--- config.mk ---
export PLATFORM = ihp-sg13g2
export DESIGN_NAME = ob_host_if
export DESIGN_NICKNAME = d
export VERILOG_FILES = /design/src/rtl/cfg_pkg.sv /design/src/rtl/ob_pkg.sv /design/src/rtl/libv_queue.sv /design/src/rtl/ob_host_if.sv
export SDC_FILE = /design/constraint.sdc
export NUM_CORES = 1
export LEC_CHECK = 0
export ABC_CLOCK_PERIOD_IN_PS = 2600
export BUFFER_PORTS_ARGS = -buffer_cell sg13g2_buf_2
export CAP_MARGIN = 20
export CELL_PAD_IN_SITES_DETAIL_PLACEMENT = 0
export CELL_PAD_IN_SITES_GLOBAL_PLACEMENT = 1
export CORE_UTILIZATION = 40
export CTS_CLUSTER_SIZE = 4
export DETAILED_ROUTE_END_ITERATION = 10
export GPL_TIMING_DRIVEN = 0
export PLACE_DENSITY = 0.89
export SETUP_SLACK_MARGIN = 0.05
export SLEW_MARGIN = 20
export SYNTH_ARGS = -nofsm -noshare
export SYNTH_HDL_FRONTEND = slang
export SYNTH_HIERARCHICAL = 1
export SYNTH_SLANG_ARGS = --single-unit
--- constraint.sdc ---
create_clock -name clk -period 2.6 [get_ports clk]
set_input_delay 0.13 -clock clk [delete_from_list [all_inputs] [get_ports clk]]
set_output_delay 0.13 -clock clk [all_outputs]
set_load 0.005 [all_outputs]
--- src/rtl/cfg_pkg.sv ---
// System configuration defaults for the order-book host interface.
package cfg_pkg;
  // Must not exceed the engine ingress queue depth.
  localparam int HOST_MAX_OUTSTANDING = 4;
endpackage

--- src/rtl/ob_pkg.sv ---
// Shared order-book types: command/response records exchanged between host and engine.
package ob_pkg;
  localparam int UID_W = 4;

  typedef logic [UID_W-1:0] uid_t;

  typedef enum logic [1:0] {
    OP_ADD    = 2'd0,
    OP_CANCEL = 2'd1,
    OP_MODIFY = 2'd2,
    OP_QUERY  = 2'd3
  } op_e;

  typedef enum logic [1:0] {
    ST_OK      = 2'd0,
    ST_REJECT  = 2'd1,
    ST_FILL    = 2'd2,
    ST_PARTIAL = 2'd3
  } status_e;

  typedef struct packed {
    uid_t        uid;
    op_e         op;
    logic        side;
    logic [15:0] price;
    logic [15:0] qty;
  } cmd_t;

  typedef struct packed {
    uid_t        uid;
    status_e     status;
    logic [15:0] qty;
  } rsp_t;
endpackage

--- src/rtl/libv_queue.sv ---
// Small FIFO with speculative writes: pushed entries become poppable once committed;
// replay discards everything written since the last commit.
module libv_queue #(
  parameter int W = 8,
  parameter int N = 4
) (
  input  logic         i_clk,
  input  logic         i_flush,
  input  logic         i_push,
  input  logic [W-1:0] i_data,
  input  logic         i_commit,
  input  logic         i_replay,
  input  logic         i_pop,
  output logic [W-1:0] o_data,
  output logic         o_full
);
  localparam int IW = (N > 1) ? $clog2(N) : 1;
  localparam int CW = $clog2(N + 1);

  logic [W-1:0]  r_mem [N];
  logic [IW-1:0] r_wr;
  logic [IW-1:0] r_cm;
  logic [IW-1:0] r_rd;
  logic [CW-1:0] r_cnt_all;
  logic [CW-1:0] r_cnt_cm;

  logic          w_push;
  logic          w_pop;
  logic [IW-1:0] w_wr_nxt;
  logic [IW-1:0] w_rd_nxt;
  logic [CW-1:0] w_cnt_all_nxt;
  logic [CW-1:0] w_cnt_cm_nxt;

  function automatic logic [IW-1:0] ptr_inc(input logic [IW-1:0] p);
    return (p == IW'(N - 1)) ? '0 : p + 1'b1;
  endfunction

  assign o_full        = (r_cnt_all == CW'(N));
  assign o_data        = r_mem[r_rd];
  assign w_push        = i_push & ~o_full;
  assign w_pop         = i_pop & (r_cnt_cm != '0);
  assign w_wr_nxt      = w_push ? ptr_inc(r_wr) : r_wr;
  assign w_rd_nxt      = w_pop ? ptr_inc(r_rd) : r_rd;
  assign w_cnt_all_nxt = r_cnt_all + CW'(w_push) - CW'(w_pop);
  assign w_cnt_cm_nxt  = r_cnt_cm - CW'(w_pop);

  always_ff @(posedge i_clk) begin
    if (w_push) r_mem[r_wr] <= i_data;
  end

  always_ff @(posedge i_clk) begin
    if (i_flush) begin
      r_wr      <= '0;
      r_cm      <= '0;
      r_rd      <= '0;
      r_cnt_all <= '0;
      r_cnt_cm  <= '0;
    end else begin
      r_rd <= w_rd_nxt;
      // Commit includes this cycle's push; replay rewinds the writer to the commit point.
      if (i_commit) begin
        r_wr      <= w_wr_nxt;
        r_cm      <= w_wr_nxt;
        r_cnt_all <= w_cnt_all_nxt;
        r_cnt_cm  <= w_cnt_all_nxt;
      end else if (i_replay) begin
        r_wr      <= r_cm;
        r_cnt_all <= w_cnt_cm_nxt;
        r_cnt_cm  <= w_cnt_cm_nxt;
      end else begin
        r_wr      <= w_wr_nxt;
        r_cnt_all <= w_cnt_all_nxt;
        r_cnt_cm  <= w_cnt_cm_nxt;
      end
    end
  end
endmodule

--- src/rtl/ob_host_if.sv ---
// Host-side initiator for the order-book engine: stamps commands with uids, limits
// in-flight commands, checks response ordering and buffers responses for the host.
module ob_host_if
  import ob_pkg::*;
#(
  parameter int MAX_OUTSTANDING = cfg_pkg::HOST_MAX_OUTSTANDING,
  parameter int UID_W           = ob_pkg::UID_W
) (
  input  logic                               clk,
  input  logic                               rst,
  input  logic                               host_req_vld,
  input  cmd_t                               host_req,
  output logic                               host_req_rdy,
  output logic [UID_W-1:0]                   host_req_uid,
  output logic                               cmd_vld_r,
  output cmd_t                               cmd_r,
  input  logic                               cmd_full_r,
  input  logic                               rsp_vld,
  input  rsp_t                               rsp,
  output logic                               rsp_accept,
  output logic                               host_rsp_vld_r,
  output rsp_t                               host_rsp_r,
  input  logic                               host_rsp_rdy,
  output logic [$clog2(MAX_OUTSTANDING+1)-1:0] outstanding_r,
  output logic                               err_uid_r,
  output logic                               err_spurious_r
);
  localparam int OW = $clog2(MAX_OUTSTANDING + 1);

  // Handshakes: a transfer happens in any cycle where valid and ready/accept are both
  // high; valid never waits on ready, and ready depends only on registered state.
  logic [UID_W-1:0] r_uid_ctr;
  logic [UID_W-1:0] w_trk_head;
  logic             w_trk_full;
  logic             w_accept;
  logic             w_pop;
  logic             w_spurious;
  cmd_t             w_cmd;

  assign host_req_rdy = ~cmd_full_r & (outstanding_r < OW'(MAX_OUTSTANDING)) & ~w_trk_full;
  assign host_req_uid = r_uid_ctr;
  assign w_accept     = host_req_vld & host_req_rdy;
  assign rsp_accept   = rsp_vld & (~host_rsp_vld_r | host_rsp_rdy);
  assign w_pop        = rsp_accept & (outstanding_r != '0);
  assign w_spurious   = rsp_accept & (outstanding_r == '0);

  always_comb begin
    w_cmd     = host_req;
    w_cmd.uid = uid_t'(r_uid_ctr);
  end

  libv_queue #(
    .W (UID_W),
    .N (MAX_OUTSTANDING)
  ) u_trk (
    .i_clk    (clk),
    .i_flush  (~rst),
    .i_push   (w_accept),
    .i_data   (r_uid_ctr),
    .i_commit (w_accept),
    .i_replay (1'b0),
    .i_pop    (w_pop),
    .o_data   (w_trk_head),
    .o_full   (w_trk_full)
  );

  always_ff @(posedge clk) begin
    if (!rst) begin
      r_uid_ctr      <= '0;
      cmd_vld_r      <= 1'b0;
      cmd_r          <= '0;
      outstanding_r  <= '0;
      host_rsp_vld_r <= 1'b0;
      host_rsp_r     <= '0;
      err_uid_r      <= 1'b0;
      err_spurious_r <= 1'b0;
    end else begin
      cmd_vld_r <= w_accept;
      if (w_accept) begin
        cmd_r     <= w_cmd;
        r_uid_ctr <= r_uid_ctr + 1'b1;
      end

      case ({w_accept, w_pop})
        2'b10:   outstanding_r <= outstanding_r + 1'b1;
        2'b01:   outstanding_r <= outstanding_r - 1'b1;
        default: outstanding_r <= outstanding_r;
      endcase

      // A simultaneous host take and new accept keeps the stage full with new data.
      if (rsp_accept) begin
        host_rsp_r     <= rsp;
        host_rsp_vld_r <= 1'b1;
      end else if (host_rsp_rdy) begin
        host_rsp_vld_r <= 1'b0;
      end

      if (w_pop && (rsp.uid != uid_t'(w_trk_head))) err_uid_r <= 1'b1;
      if (w_spurious) err_spurious_r <= 1'b1;
    end
  end
endmodule

== Word level (Yosys, flattened, before mapping) ==
Memories as Yosys holds them, arrays and structs flattened. A register that Yosys moved wholly into a read port is not among the register bits.
Index checks and enable logic that the tools add are counted.
Word-level totals
  register bits: 82
  bits in latches: 0
  bits in writable memories: 16
  bits in read-only memories: 0
  input port bits: 67
  output and inout bits: 74
  logic and storage cells: 62
  memories: 1
Operators by class
  add/subtract/negate cells: 8
  multiply operators: 0
  divide/modulo/power cells: 0
  order comparisons: 1
  eq/ne operators: 6
  shift operators: 0
  mux-type cells: 10
  bitwise gates (word level): 12
  reductions and logical operators: 6
Memories
  u_trk.r_mem: words 4, width 4, read ports 1, clocked after Yosys merged registers in 1, write ports 1, line libv_queue.sv:20  | logic [W-1:0] r_mem [N];
Operator list (number)
  $and 1x1->1: 8
  $mux 2: 4
  $eq 2x2->1 const B: 3
  $pmux 3 s2: 1
  $reduce_bool 3->1: 2
  $sub 3x1->3: 2
  $add 2x1->2 const B: 2
  $add 4x1->4 const B: 1
  $mux 1: 4
  $ne 4x4->1: 1
  $reduce_bool 2->1: 2
  $add 3x1->3: 1
  $add 3x1->3 const B: 1
  $eq 3x3->1 const B: 1
  $logic_not 3->1: 1
  $lt 3x3->1 const B: 1
  $mux 3: 1
  $not 1->1: 3
  $sub 3x1->3 const B: 1
  $eq 2x1->1 const B: 1
  $logic_and 1x1->1: 1
  $or 1x1->1: 1

== Logic depth before layout (Yosys ltp) ==
Gate-level depths: netlist (run 1).
  depth after elaboration: 8
  depth in mapped cells: 12
  mapped depth without buffers: 10

== Hierarchy ==
Netlist (run 1), hierarchy kept.
Modules (own cells, without submodules)
  ob_host_if: times used 1, cells each 328, area each 5709.9 um^2, seq. area each 3527.2 um^2
  libv_queue: times used 1, cells each 136, area each 2727.0 um^2, seq. area each 1469.7 um^2

== Least setup slack after synthesis (run 1) ==
Ideal clock, no wire load.
  path kind: reg-to-reg
  start: register u_trk.r_cnt_all[0]
  end: memory u_trk/r_mem[1][0] (netlist name)
  library setup time: 0.118 ns
  arrival: 1.397 ns
  required time: 2.482 ns
  slack: 1.085 ns
  stages on the path, launching flop included: 13
  buffers on the path: 2
  period minus slack after synthesis: 1.515 ns
  cell sequence: dfrbpq_1 > or2_1 > nor2_1 > nor3_2 > nand2_2 > inv_2 > buf_2 > inv_1 > a21oi_2 > nand2_1 > or2_1 > buf_2 > mux2_1
On the way
  longest elaborated chain between the ends: 7
RTL lines
  from (decl): line libv_queue.sv:24  | logic [CW-1:0] r_cnt_all;
  from (signal assigned): line libv_queue.sv:64  | r_cnt_all <= w_cnt_all_nxt;
  from (signal assigned): line libv_queue.sv:68  | r_cnt_all <= w_cnt_cm_nxt;
  from (signal assigned): line libv_queue.sv:72  | r_cnt_all <= w_cnt_all_nxt;
  $eq 3x3->1: line libv_queue.sv:38  | assign o_full = (r_cnt_all == CW'(N));
  via w_trk_full: line ob_host_if.sv:34  | logic w_trk_full;
  $not 1->1: line ob_host_if.sv:40  | assign host_req_rdy = ~cmd_full_r & (outstanding_r < OW'(MAX_OUTSTANDING)) & ~w_trk_full;
  $and 1x1->1: line ob_host_if.sv:40
  via host_req_rdy: line ob_host_if.sv:13  | output logic host_req_rdy,
  $and 1x1->1: line ob_host_if.sv:42  | assign w_accept = host_req_vld & host_req_rdy;
  via w_accept: line ob_host_if.sv:35  | logic w_accept;
  $and 1x1->1: line libv_queue.sv:40  | assign w_push = i_push & ~o_full;
  $mux 1: line libv_queue.sv:48  | if (w_push) r_mem[r_wr] <= i_data;
  $mux 1 (implied by the code): line libv_queue.sv:48
  to (decl): line libv_queue.sv:20
The timed path passes the listed nets, and every way through them passes these cells.

== Worst setup path after layout (run 1) ==
  start: register u_trk.r_cnt_all[0]
  end: memory u_trk/r_mem[0][1] (netlist name)
On the way
  longest elaborated chain between the ends: 7
RTL lines (line)
  $eq 3x3->1: libv_queue.sv:38
  via w_trk_full: ob_host_if.sv:34
  $not 1->1: ob_host_if.sv:40
  $and 1x1->1: ob_host_if.sv:40
  $and 1x1->1: ob_host_if.sv:42
  via w_accept: ob_host_if.sv:35
  $and 1x1->1: libv_queue.sv:40
  $mux 1: libv_queue.sv:48
  $mux 1 (implied by the code): libv_queue.sv:48
The timed path passes the listed nets, and every way through them passes these cells.

==> results.md, run 1 <==
* Via/cell ratio at 5.288
* Fill count at 1,107
* Vias in the first global route at 4,384
* Area share of the largest cell type after synthesis at 59.23%
* Post-DP HPWL at 15,000 um
* Crit Path Class: flop to flop
* Tcrit/Tclk final at 81.24%
* Max-slew headroom at 88.55%
* Nature of the critical path endpoint: flop
* Total Power at 4.075 mW
* Cells after Synth at 464
* GR Util All Layers at 7.957%
* Die width at 180.2 um
* FF+latch count, synth at 102
* Register area at 0.004997 mm2
* Worst-Skew Late Latency at 0.30 ns
* Initial Util at 40.52%
* DR iter-0 viols at 225
* Max FO, Critical Path at 8
* CP Launch Type: flop
* DRC at 0
* Status: finished, violations left
* Fin. max-slew vios at 0
* Max H-tree Level at 4
* Synth top area cells: dfrbpq_1 59%, nand2_1 9.2%, a21oi_1 8.1%
* Diode count at 0
* Share of layout cells above drive strength 1 at 21.41%
* RSZ-0062 raised after global routing: no
* Worst Tran Pin Value at 0.2870 ns
* Main synth FF type: dfrbpq_1
* Total grt overflow at 0
* CTS Sinks at 102
* Final Skew at 0.006219 ns
* Register area share after synthesis at 59.23%
* Die Height at 180.2 um
* GPL Wtd Cong at 0.5340
* Synthesized area at 0.008437 mm2
* Peak VDD IR at 10.65 mV
* Final wirelength at 18,850 um
* Crit path DAT at 2.29 ns
* Crit path cell chain: or2_1 -> nor2_1 -> nor3_2 -> nand2_2 -> inv_2 -> buf_2 -> buf_1 -> buf_1 -> o21ai_1 -> nor3_2 -> mux2_1
* CTS tree: done
* Max-fanout violation count at 1
* YS warnings at 4
* Tmin final at 2.112 ns
* Die Area at 0.03248 mm2
* Area grow syn2layout at 42.47%
* Rows at 38
* Final net count at 853
* Fin. Hold Viols at 0
* Multi-input combinational cell area at 0.003123 mm2
* Maxcap violations at 0
* Yosys cell types at 33
* Largest net degree at the start of global routing at 17
* Slowest CP cell: dfrbpq_1
* Pwr dens at 339.0 mW/mm2
* Static Leakage at 628.3 nW
* Routed wire per std cell at 23.74 um
* Max Root-Sink Buffers at 2
* Endpoints failing setup at 0
* Worst EP required at 2.77 ns
* I/O Pins at 141
* Hold Path Class: input port to flop
* Syn avg cell area at 18.18 um2
* Max Fclk at 0.4735 GHz
* Clk root buf: buf_8
* Post-CTS setup buffer count at 0
* DR pass1 iterations at 4
* Failing checks: fanout limit
* First-pass GRT wire length at 29,890 um
* Clk slew on worst S/H paths at 0.03 ns
* Final ANT Viol Nets at 0
* Synth area leader: dfrbpq_1
* Via Count at 4,199
* Clock buffer count from CTS at 17
* Most frequent cell after synthesis: nand2_1
* Setup TNS Final at 0 ns
* Crit path largest cell delay at 0.24 ns
* Commonest cells post-synth: 107 x nand2_1, 102 x dfrbpq_1, 75 x a21oi_1
* Port bufs at 135
* Num tapcells at 0
* Core ar. at 0.02082 mm2
* Antenna violations before repair at 0
[state kept, by name, indices dropped and copies added, names as in the netlist, 3 cells and up, named ones only]
signal / count
outstanding_r: 3
u_trk/r_mem: 16
u_trk/r_cnt_all: 3
cmd_r: 39
host_rsp_r: 22
host_req_uid: 4
u_trk/r_cnt_cm: 3
[cells by family after synthesis]
family	Yosys count	synth area share [%]
mux	24	6.108
other cells	3	0.2581
xor+xnor	12	2.065
compound gates	92	10.26
flops	102	59.23
buf+inv	40	3.505
simple gates	191	18.58
[per-layer routing]
metal   part of all wire [%]  global-route usage, %  vias to the layer above  wire (um)
Metal1                     -                      -                     2207          -
Metal3                    40                  11.63                       71       7600
Metal5                  0.20                      0                        -         37
Metal2                    58                  21.32                     1917      10840
Metal4                   2.0                      0                        4        368
[final cells by class]
| class | count | area share, % |
|---|---|---|
| Multi-Input combinational cell | 319 | 25.98 |
| Clock inverter | 10 | 0.4528 |
| Tie cell | 104 | 6.279 |
| Sequential cell | 102 | 41.57 |
| Clock buffer | 17 | 6.234 |
| Timing Repair Buffer | 202 | 17.03 |
| Inverter | 13 | 0.6038 |
| Buffer | 27 | 1.857 |
[power breakdown]
part / internal [mW] / switching, mW / total (mW)
Clock: 0.932 / 0.464 / 1.40
Combinational: 0.190 / 0.198 / 0.388
Sequential: 2.25 / 0.0421 / 2.29
[through the flow]
| step | setup WS (ns) | instances | hold WS (ns) | utilization [%] | cell area (um2) |
|---|---|---|---|---|---|
| after floorplan | 1.085 | 565 | 0.2146 | - | 9170 |
| after global placement | 0.7743 | 700 | 0.2791 | 49.92 | 10390 |
| after detailed placement | 0.4713 | 730 | 0.2871 | 50.97 | 10610 |
| after CTS | 0.4420 | 792 | 0.0001250 | 57.57 | 11990 |
| after global routing | 0.2616 | 794 | 0.002278 | 57.73 | 12020 |
| final | 0.4879 | 794 | 0.01074 | 57.73 | 12020 |
[cell usage in the layout, fill, tap and decap left out]
master and n:
buf_16 16, nand3_1 31, or3_1 2, xor2_1 4, or2_1 2, buf_8 2
mux2_1 20, nor2b_1 4, nor3_1 3, a22oi_1 2, a21o_1 3, nand4_1 4
dlygate4sd3_1 37, tiehi 102, and2_1 2, nand2_1 107, buf_2 141, a221oi_1 1
xnor2_1 8, nor3_2 6, mux4_1 4, a21oi_2 1, tielo 2, inv_1 22
o21ai_1 9, dfrbpq_1 102, nor2_1 23, nor4_1 1, nand3b_1 2, a21oi_1 75
nand2b_1 2, nand2_2 2, buf_1 50, a21o_2 1, inv_2 1
[path summary, 6_finish.rpt]
| kind | cells past startpoint | start | slack (ns) | endpoint |
|---|---|---|---|---|
| setup / recovery | 11 | u_trk/r_cnt_all[0] | 0.49 | u_trk/r_mem[0][1] |
| hold / removal | 3 | rsp[13] | 0.01 | host_rsp_r[13] |
| setup reg to reg | 11 | u_trk/r_cnt_all[0] | 0.49 | u_trk/r_mem[0][1] |
| hold reg to reg | 2 | err_uid_r | 0.29 | err_uid_r |
[worst max-delay path: cells and delay by family (launching register included)]
kind                   cells  cell delay [ns]
and+or+nand+nor            5             0.76
AOI/OAI and AO/OA          1             0.20
DFF                        1             0.24
buffers and inverters      4             0.55
muxes                      1             0.22
[timing repair]
| item | 4_1_cts | 5_1_grt |
|---|---|---|
| hold buffers | 35 | 2 |
| resized for setup | 0 | 0 |
| hold endpoints to repair | 35 | 2 |
(Power assumes the default switching activity.)
==> run 2: changes to the inputs <==
--- a/config.mk
+++ b/config.mk
@@ -5,12 +5,12 @@
 export SDC_FILE = /design/constraint.sdc
 export NUM_CORES = 1
 export LEC_CHECK = 0
-export ABC_CLOCK_PERIOD_IN_PS = 2600
+export ABC_CLOCK_PERIOD_IN_PS = 1700
 export BUFFER_PORTS_ARGS = -buffer_cell sg13g2_buf_2
 export CAP_MARGIN = 20
 export CELL_PAD_IN_SITES_DETAIL_PLACEMENT = 0
 export CELL_PAD_IN_SITES_GLOBAL_PLACEMENT = 1
-export CORE_UTILIZATION = 40
+export CORE_UTILIZATION = 38
 export CTS_CLUSTER_SIZE = 4
 export DETAILED_ROUTE_END_ITERATION = 10
 export GPL_TIMING_DRIVEN = 0
==> constraint.sdc (replaced) <==
create_clock -name clk -period 1.7 [get_ports clk]
set_input_delay 0.085 -clock clk [delete_from_list [all_inputs] [get_ports clk]]
set_output_delay 0.085 -clock clk [all_outputs]
set_load 0.005 [all_outputs]
==> results.md, run 2 (synthesis gave the netlist of run 1 again) <==
* Status: finished, violations left
* Failing checks: fanout limit
* Crit path largest cell delay at 0.21 ns (-0.03 ns)
* Die Height at 184.0 um (+2.1%)
* Routed wire per std cell at 25.01 um (+5.4%)
* Setup TNS Final at 0 ns (unchanged)
* Largest reg by FF count: cmd_r
* Rows at 39 (+2.6%)
* Vias in the first global route at 4,475 (+2.1%)
* CTS tree: done
* Initial Util at 38.59% (-1.9 points)
* GR Util All Layers at 8.286% (+0.33 points)
* Most common cell after layout, fill and taps aside: buf_2
* Max H-tree Level at 4 (unchanged)
* Fin. Hold Viols at 0 (unchanged)
* Largest register FFs at 39 (unchanged)
* Largest net degree at the start of global routing at 17 (unchanged)
* Max FO, Critical Path at 8 (unchanged)
* Clk root buf: buf_8
* Multi-input combinational cell area at 0.003126 mm2 (+0.12%)
* Pwr dens at 502.5 mW/mm2 (+48%)
* Worst Tran Pin Value at 0.2591 ns (-0.02790 ns)
* Endpoints failing setup at 0 (unchanged)
* Static Leakage at 672.5 nW (+7.0%)
* Most frequent cells in the layout: 143 x buf_2, 106 x nand2_1, 102 x tiehi
* Port bufs at 135 (unchanged)
* Crit Path Class: flop to flop
* Via Count at 4,403 (+4.9%)
* Final Skew at 0.007438 ns (+0.001219 ns)
* Via/cell ratio at 5.292 (about the same)
* Area grow syn2layout at 48.82%
* DR iter-0 viols at 315 (+40%)
* Share of layout cells above drive strength 1 at 21.63% (+0.22 points)
* Tcrit/Tclk final at 90.97% (+9.7 points)
* Register area at 0.005000 mm2 (about the same)
* Worst Path Buf+Inv at 5 (+1)
* CTS Sinks at 102 (unchanged)
* Max Root-Sink Buffers at 2 (unchanged)
* Largest registers: cmd_r (39), host_rsp_r (22), u_trk/r_mem (16)
* Setup WS pre-CTS at -0.4911 ns (-0.9624 ns)
* Fin. max-slew vios at 0 (unchanged)
* I/O Pins at 141 (unchanged)
* Slowest CP cell: dfrbpq_2
* Worst-Skew Late Latency at 0.30 ns (about the same)
* First-pass GRT wire length at 31,550 um (+5.5%)
* Core ar. at 0.02187 mm2 (+5.0%)
* CP Launch Type: flop
* Final wirelength at 20,810 um (+10%)
* RSZ-0062 raised after global routing: no
* Maxcap violations at 0 (unchanged)
* Num tapcells at 0 (unchanged)
* Die width at 184.0 um (+2.1%)
* Clk slew on worst S/H paths at 0.03 ns (about the same)
* Total grt overflow at 0 (unchanged)
* Kind of cell adding the most delay to the critical path: simple AND/OR/NAND/NOR gates
* Hold Path Class: input port to flop
* Hold_ws at 0.03790 ns (+0.02716 ns)
* Fill count at 1,144 (+3.3%)
* Final net count at 891 (+4.5%)
* Post-DP HPWL at 15,460 um (+3.1%)
* Die Area at 0.03386 mm2 (+4.2%)
* Max-slew headroom at 89.67% (+1.1 points)
* DRC at 0 (unchanged)
* DR pass1 iterations at 4 (unchanged)
* Crit path DAT at 1.72 ns (-0.57 ns)
* Max-fanout violation count at 1 (unchanged)
* Peak VDD IR at 41.59 mV (+290%)
* Nature of the critical path endpoint: flop
* Final ANT Viol Nets at 0 (unchanged)
* Max Fclk at 0.6467 GHz (+37%)
* GPL Wtd Cong at 0.4791 (-10%)
* Tmin final at 1.546 ns (-0.5657 ns)
* Clock buffer count from CTS at 17 (unchanged)
* Total Power at 6.310 mW (+55%)
* Crit path cell chain: or2_1 -> nor2_1 -> nor3_2 -> nand2_2 -> inv_4 -> buf_8 -> buf_4 -> inv_1 -> a21oi_2 -> nand2_2 -> or2_1 -> buf_8 -> mux2_1
* Antenna violations before repair at 0 (unchanged)
* Diode count at 0 (unchanged)
* Setup ws final at 0.1536 ns (-0.3343 ns)
* Worst EP required at 1.88 ns (-0.89 ns)
==> run 2: cell types whose count changed in the layout (fill, tap and decap cells not counted), moves of 2 or more <==
cell           before  now
buf_1              50   60
buf_2             141  143
buf_4               0    3
buf_8               2    4
dfrbpq_1          102  100
dfrbpq_2            0    2
dlygate4sd3_1      37   58
==> run 2: per-stage QoR <==
stage	utilization (%)	cells	area [um2]
after detailed placement	48.54	730	10610
final	57.42	832	12560
after CTS	56.80	818	12420
after floorplan	-	565	9170
after global routing	57.42	832	12560
after global placement	47.54	700	10390
==> run 2: what timing repair did <==
action	4_1_cts	5_1_grt
pin swaps	3	4
endpoints found under the setup margin	31	25
endpoints found under the hold margin	58	0
gates resized for setup	6	5
setup buffers	4	14
hold buffers	58	0
==> run 2: worst min-delay path, stage by stage <==
cell and delay [ns]:
buf_2 0.06, nor2b_1 0.05, o21ai_1 0.09, inv_1 0.03
==> run 2: cell type report <==
type	count	area share, %
flip-flops and latches	102	39.83
plain buffers	27	2.009
inverters	13	0.6069
clock inverters	10	0.4335
tie cells	104	6.012
multi-input cells	319	24.90
clock buffers	17	5.968
repair buffers	240	20.25
==> run 2: where the power goes <==
group          internal (mW)  switching, mW  total [mW]
Sequential              3.44         0.0680        3.51
Clock                   1.43          0.718        2.14
Combinational          0.335          0.323       0.658
Total                   5.20           1.11        6.31
==> run 2: path summary, 6_finish.rpt <==
check                           from                 to  slack [ns]  cells after the start
setup / recovery  u_trk/r_cnt_all[0]  u_trk/r_mem[1][1]        0.15                     13
hold / removal          host_rsp_rdy     host_rsp_vld_r        0.04                      4
setup reg to reg  u_trk/r_cnt_all[0]  u_trk/r_mem[1][1]        0.15                     13
hold reg to reg            cmd_r[36]          cmd_r[36]        0.29                      2
==> run 2: routing by layer <==
layer / vias up / wire, um / global-route usage (%)
Metal1: 2286 / - / -
Metal2: 1984 / 11760 / 22.56
Metal4: 0 / 1055 / 0.2258
Metal5: - / 0 / 0
Metal3: 133 / 7994 / 11.60
==> run 3: changes to the inputs <==
--- a/config.mk
+++ b/config.mk
@@ -5,12 +5,13 @@
 export SDC_FILE = /design/constraint.sdc
 export NUM_CORES = 1
 export LEC_CHECK = 0
+export ABC_AREA = 1
 export ABC_CLOCK_PERIOD_IN_PS = 1700
 export BUFFER_PORTS_ARGS = -buffer_cell sg13g2_buf_2
 export CAP_MARGIN = 20
 export CELL_PAD_IN_SITES_DETAIL_PLACEMENT = 0
 export CELL_PAD_IN_SITES_GLOBAL_PLACEMENT = 1
-export CORE_UTILIZATION = 38
+export CORE_UTILIZATION = 37
 export CTS_CLUSTER_SIZE = 4
 export DETAILED_ROUTE_END_ITERATION = 10
 export GPL_TIMING_DRIVEN = 0
@@ -19,5 +20,4 @@
 export SLEW_MARGIN = 20
 export SYNTH_ARGS = -nofsm -noshare
 export SYNTH_HDL_FRONTEND = slang
-export SYNTH_HIERARCHICAL = 1
 export SYNTH_SLANG_ARGS = --single-unit
==> results.md, run 3 <==
* Max FO, Critical Path at 8 (unchanged)
* Rows at 38 (-2.6%)
* Max H-tree Level at 4 (unchanged)
* Worst EP required at 1.85 ns (-0.03 ns)
* Synthesized area at 0.008009 mm2 (-5.1%)
* Hold Path Class: input port to flop
* Initial Util at 38.08% (-0.50 points)
* Final wirelength at 18,860 um (-9.3%)
* WL Metal3 at 8933 um (+12%)
* DR WL Metal4 at 213 um (-80%)
* Most frequent cell after synthesis: dfrbpq_1
* Nature of the critical path endpoint: flop
* Max Root-Sink Buffers at 2 (unchanged)
* I/O Pins at 141 (unchanged)
* Max-slew headroom at 90.93% (+1.3 points)
* Post-DP HPWL at 13,860 um (-10%)
* Endpoints failing setup at 0 (unchanged)
* Pwr dens at 544.4 mW/mm2 (+8.3%)
* Total grt overflow at 0 (unchanged)
* Clk slew on worst S/H paths at 0.03 ns (about the same)
* Fin. max-slew vios at 0 (unchanged)
* CTS tree: done
* Max-fanout violation count at 1 (unchanged)
* Post-CTS setup buffer count at 0 (-4)
* Clk root buf: buf_8
* Syn avg cell area at 16.58 um2 (-8.8%)
* WL Metal2 at 9716 um (-17%)
* CP Launch Type: flop
* Most frequent cells in the layout: 137 x buf_2, 100 x dfrbpq_1, 100 x tiehi
* Yosys cell types at 26 (-21%)
* GPL Wtd Cong at 0.5840 (+22%)
* Area share of the largest cell type after synthesis at 61.17% (+1.9 points)
* Via Count at 4,098 (-6.9%)
* YS warnings at 1 (-3)
* Max Fclk at 0.6952 GHz (+7.5%)
* Core ar. at 0.02103 mm2 (-3.8%)
* Vias in the first global route at 4,449 (-0.58%)
* Setup TNS Final at 0 ns (unchanged)
* Routed wire per std cell at 22.89 um (-8.5%)
* CTS Sinks at 100 (-2.0%)
* Largest registers: cmd_r (39), host_rsp_r (22), u_trk.r_mem (16)
* Antenna violations before repair at 0 (unchanged)
* Share of layout cells above drive strength 1 at 20.51% (-1.1 points)
* Synth top area cells: dfrbpq_1 61%, o21ai_1 9.6%, a21oi_1 8.7%
* Tcrit/Tclk final at 84.61% (-6.4 points)
* DR pass1 iterations at 4 (unchanged)
* RSZ-0062 raised after global routing: no
* Die width at 182.1 um (-1.0%)
* Non-Filler Instances at 824 (-0.96%)
* Cells after Synth at 483 (+4.1%)
* Commonest cells post-synth: 100 x dfrbpq_1, 85 x o21ai_1, 83 x inv_1
* Placed Cells incl. Taps at 740 (+1.4%)
* Final net count at 881 (-1.1%)
* Die Height at 182.1 um (-1.0%)
* Diode count at 0 (unchanged)
* Final ANT Viol Nets at 0 (unchanged)
* Num tapcells at 0 (unchanged)
* Crit Path Class: flop to flop
* Tmin final at 1.438 ns (-0.1080 ns)
* Die Area at 0.03317 mm2 (-2.0%)
* Failing checks: fanout limit
* Register area share after synthesis at 61.17% (+1.9 points)
* Status: finished, violations left
* First-pass GRT wire length at 29,740 um (-5.7%)
* Via/cell ratio at 4.973 (-6.0%)
* Final Skew at 0.008282 ns (+0.0008443 ns)
* Largest net degree at the start of global routing at 17 (unchanged)
* Worst Tran Pin Value at 0.2274 ns (-0.03175 ns)
* Area grow syn2layout at 47.76%
* Clock buffer count from CTS at 17 (unchanged)
* Largest reg by FF count: cmd_r
* Largest register FFs at 39 (unchanged)
* Peak VDD IR at 6.889 mV (-83%)
* Fin. Hold Viols at 0 (unchanged)
* Main synth FF type: dfrbpq_1
* DR iter-0 viols at 197 (-37%)
* GR Util All Layers at 7.826% (-0.46 points)
* Port bufs at 135 (unchanged)
* Worst-Skew Late Latency at 0.30 ns (about the same)
* FF+latch count, synth at 100 (-2.0%)
* Fill count at 1,106 (-3.3%)
* Synth area leader: dfrbpq_1
* Maxcap violations at 0 (unchanged)
* DRC at 0 (unchanged)
* Most common cell after layout, fill and taps aside: buf_2
* Static Leakage at 662.8 nW (-1.4%)
* Crit path DAT at 1.59 ns (-0.13 ns)
run 3: changes by cell type after synthesis, moves of 4 or more:
cell,delta
inv_1,+71
buf_2,-5
nor3_2,-6
nor3_1,+6
nand2_2,+4
nand3_1,-21
mux2_1,-20
o21ai_1,+76
mux4_1,-4
nand2_1,-66
run 3: routing by layer:
metal	GRT usage (%)	share of wire [%]	vias to the layer above
Metal5	0	0	-
Metal4	0	1.1	0
Metal3	13.00	47	56
Metal2	18.92	52	1826
Metal1	-	-	2216
run 3: repair_timing:
action | CTS | global route
gates resized for setup | 0 | 1
hold endpoints to repair | 54 | 1
endpoints found under the setup margin | 0 | 1
hold buffers | 54 | 1
run 3: stage by stage:
step           cell area [um2]  hold slack, ns  utilization (%)  worst slack, ns  power [mW]
2_1_floorplan             8727          0.1885                -           0.6328       3.919
3_3_place_gp              9952          0.2727            47.33           0.4545       4.191
3_5_place_dp             10120          0.2733            48.12           0.2156       4.234
4_1_cts                  11820        0.002956            56.19           0.2101       6.472
5_1_grt                  11830        0.003665            56.27           0.1214       6.688
6_report                 11830         0.01245            56.27           0.2616       6.443
run 3: logic make-up (layout without fill, tap and decap cells):
logic type	Yosys count	after routing	synth area share, %
AO/OA/AOI/OAI	165	165	18.89
AND/OR/NAND/NOR	97	97	9.878
other	1	100	0.09062
XOR/XNOR	8	8	1.450
flip-flops	100	100	61.17
buffers and inverters	112	354	8.518
run 3: cell type report:
class	count	area, um2	share of cell area, %
buffer	26	205.0	1.733
clock buffer	17	749.3	6.332
sequential	100	4899	41.40
clock inverter	12	65.32	0.5520
timing repair buffer	213	2292	19.37
multi-input combinational	270	2420	20.45
inverter	86	477.2	4.033
tie	100	725.8	6.133
run 3: worst paths after layout:
kind / slack [ns] / cells past startpoint / to / start
max reg2reg: 0.26 / 11 / u_trk.r_mem[2][1] / u_trk.r_cnt_all[0]
max: 0.26 / 11 / u_trk.r_mem[2][1] / u_trk.r_cnt_all[0]
min: 0.01 / 3 / cmd_r[1] / host_req[1]
min reg2reg: 0.28 / 2 / err_spurious_r / err_spurious_r
run 3: critical path, cell delays in order, from the launching register on:
cell and delay (ns):
dfrbpq_1 0.21, inv_1 0.06, nand3_1 0.04, and2_1 0.12, nand2_1 0.06, buf_4 0.11
inv_2 0.06, buf_4 0.11, buf_2 0.13, nand3_1 0.08, buf_1 0.16, o21ai_1 0.14
run 3: power by group:
group,switching (mW),internal [mW]
logic,0.393,0.341
registers,0.0814,3.48
clock network,0.718,1.43
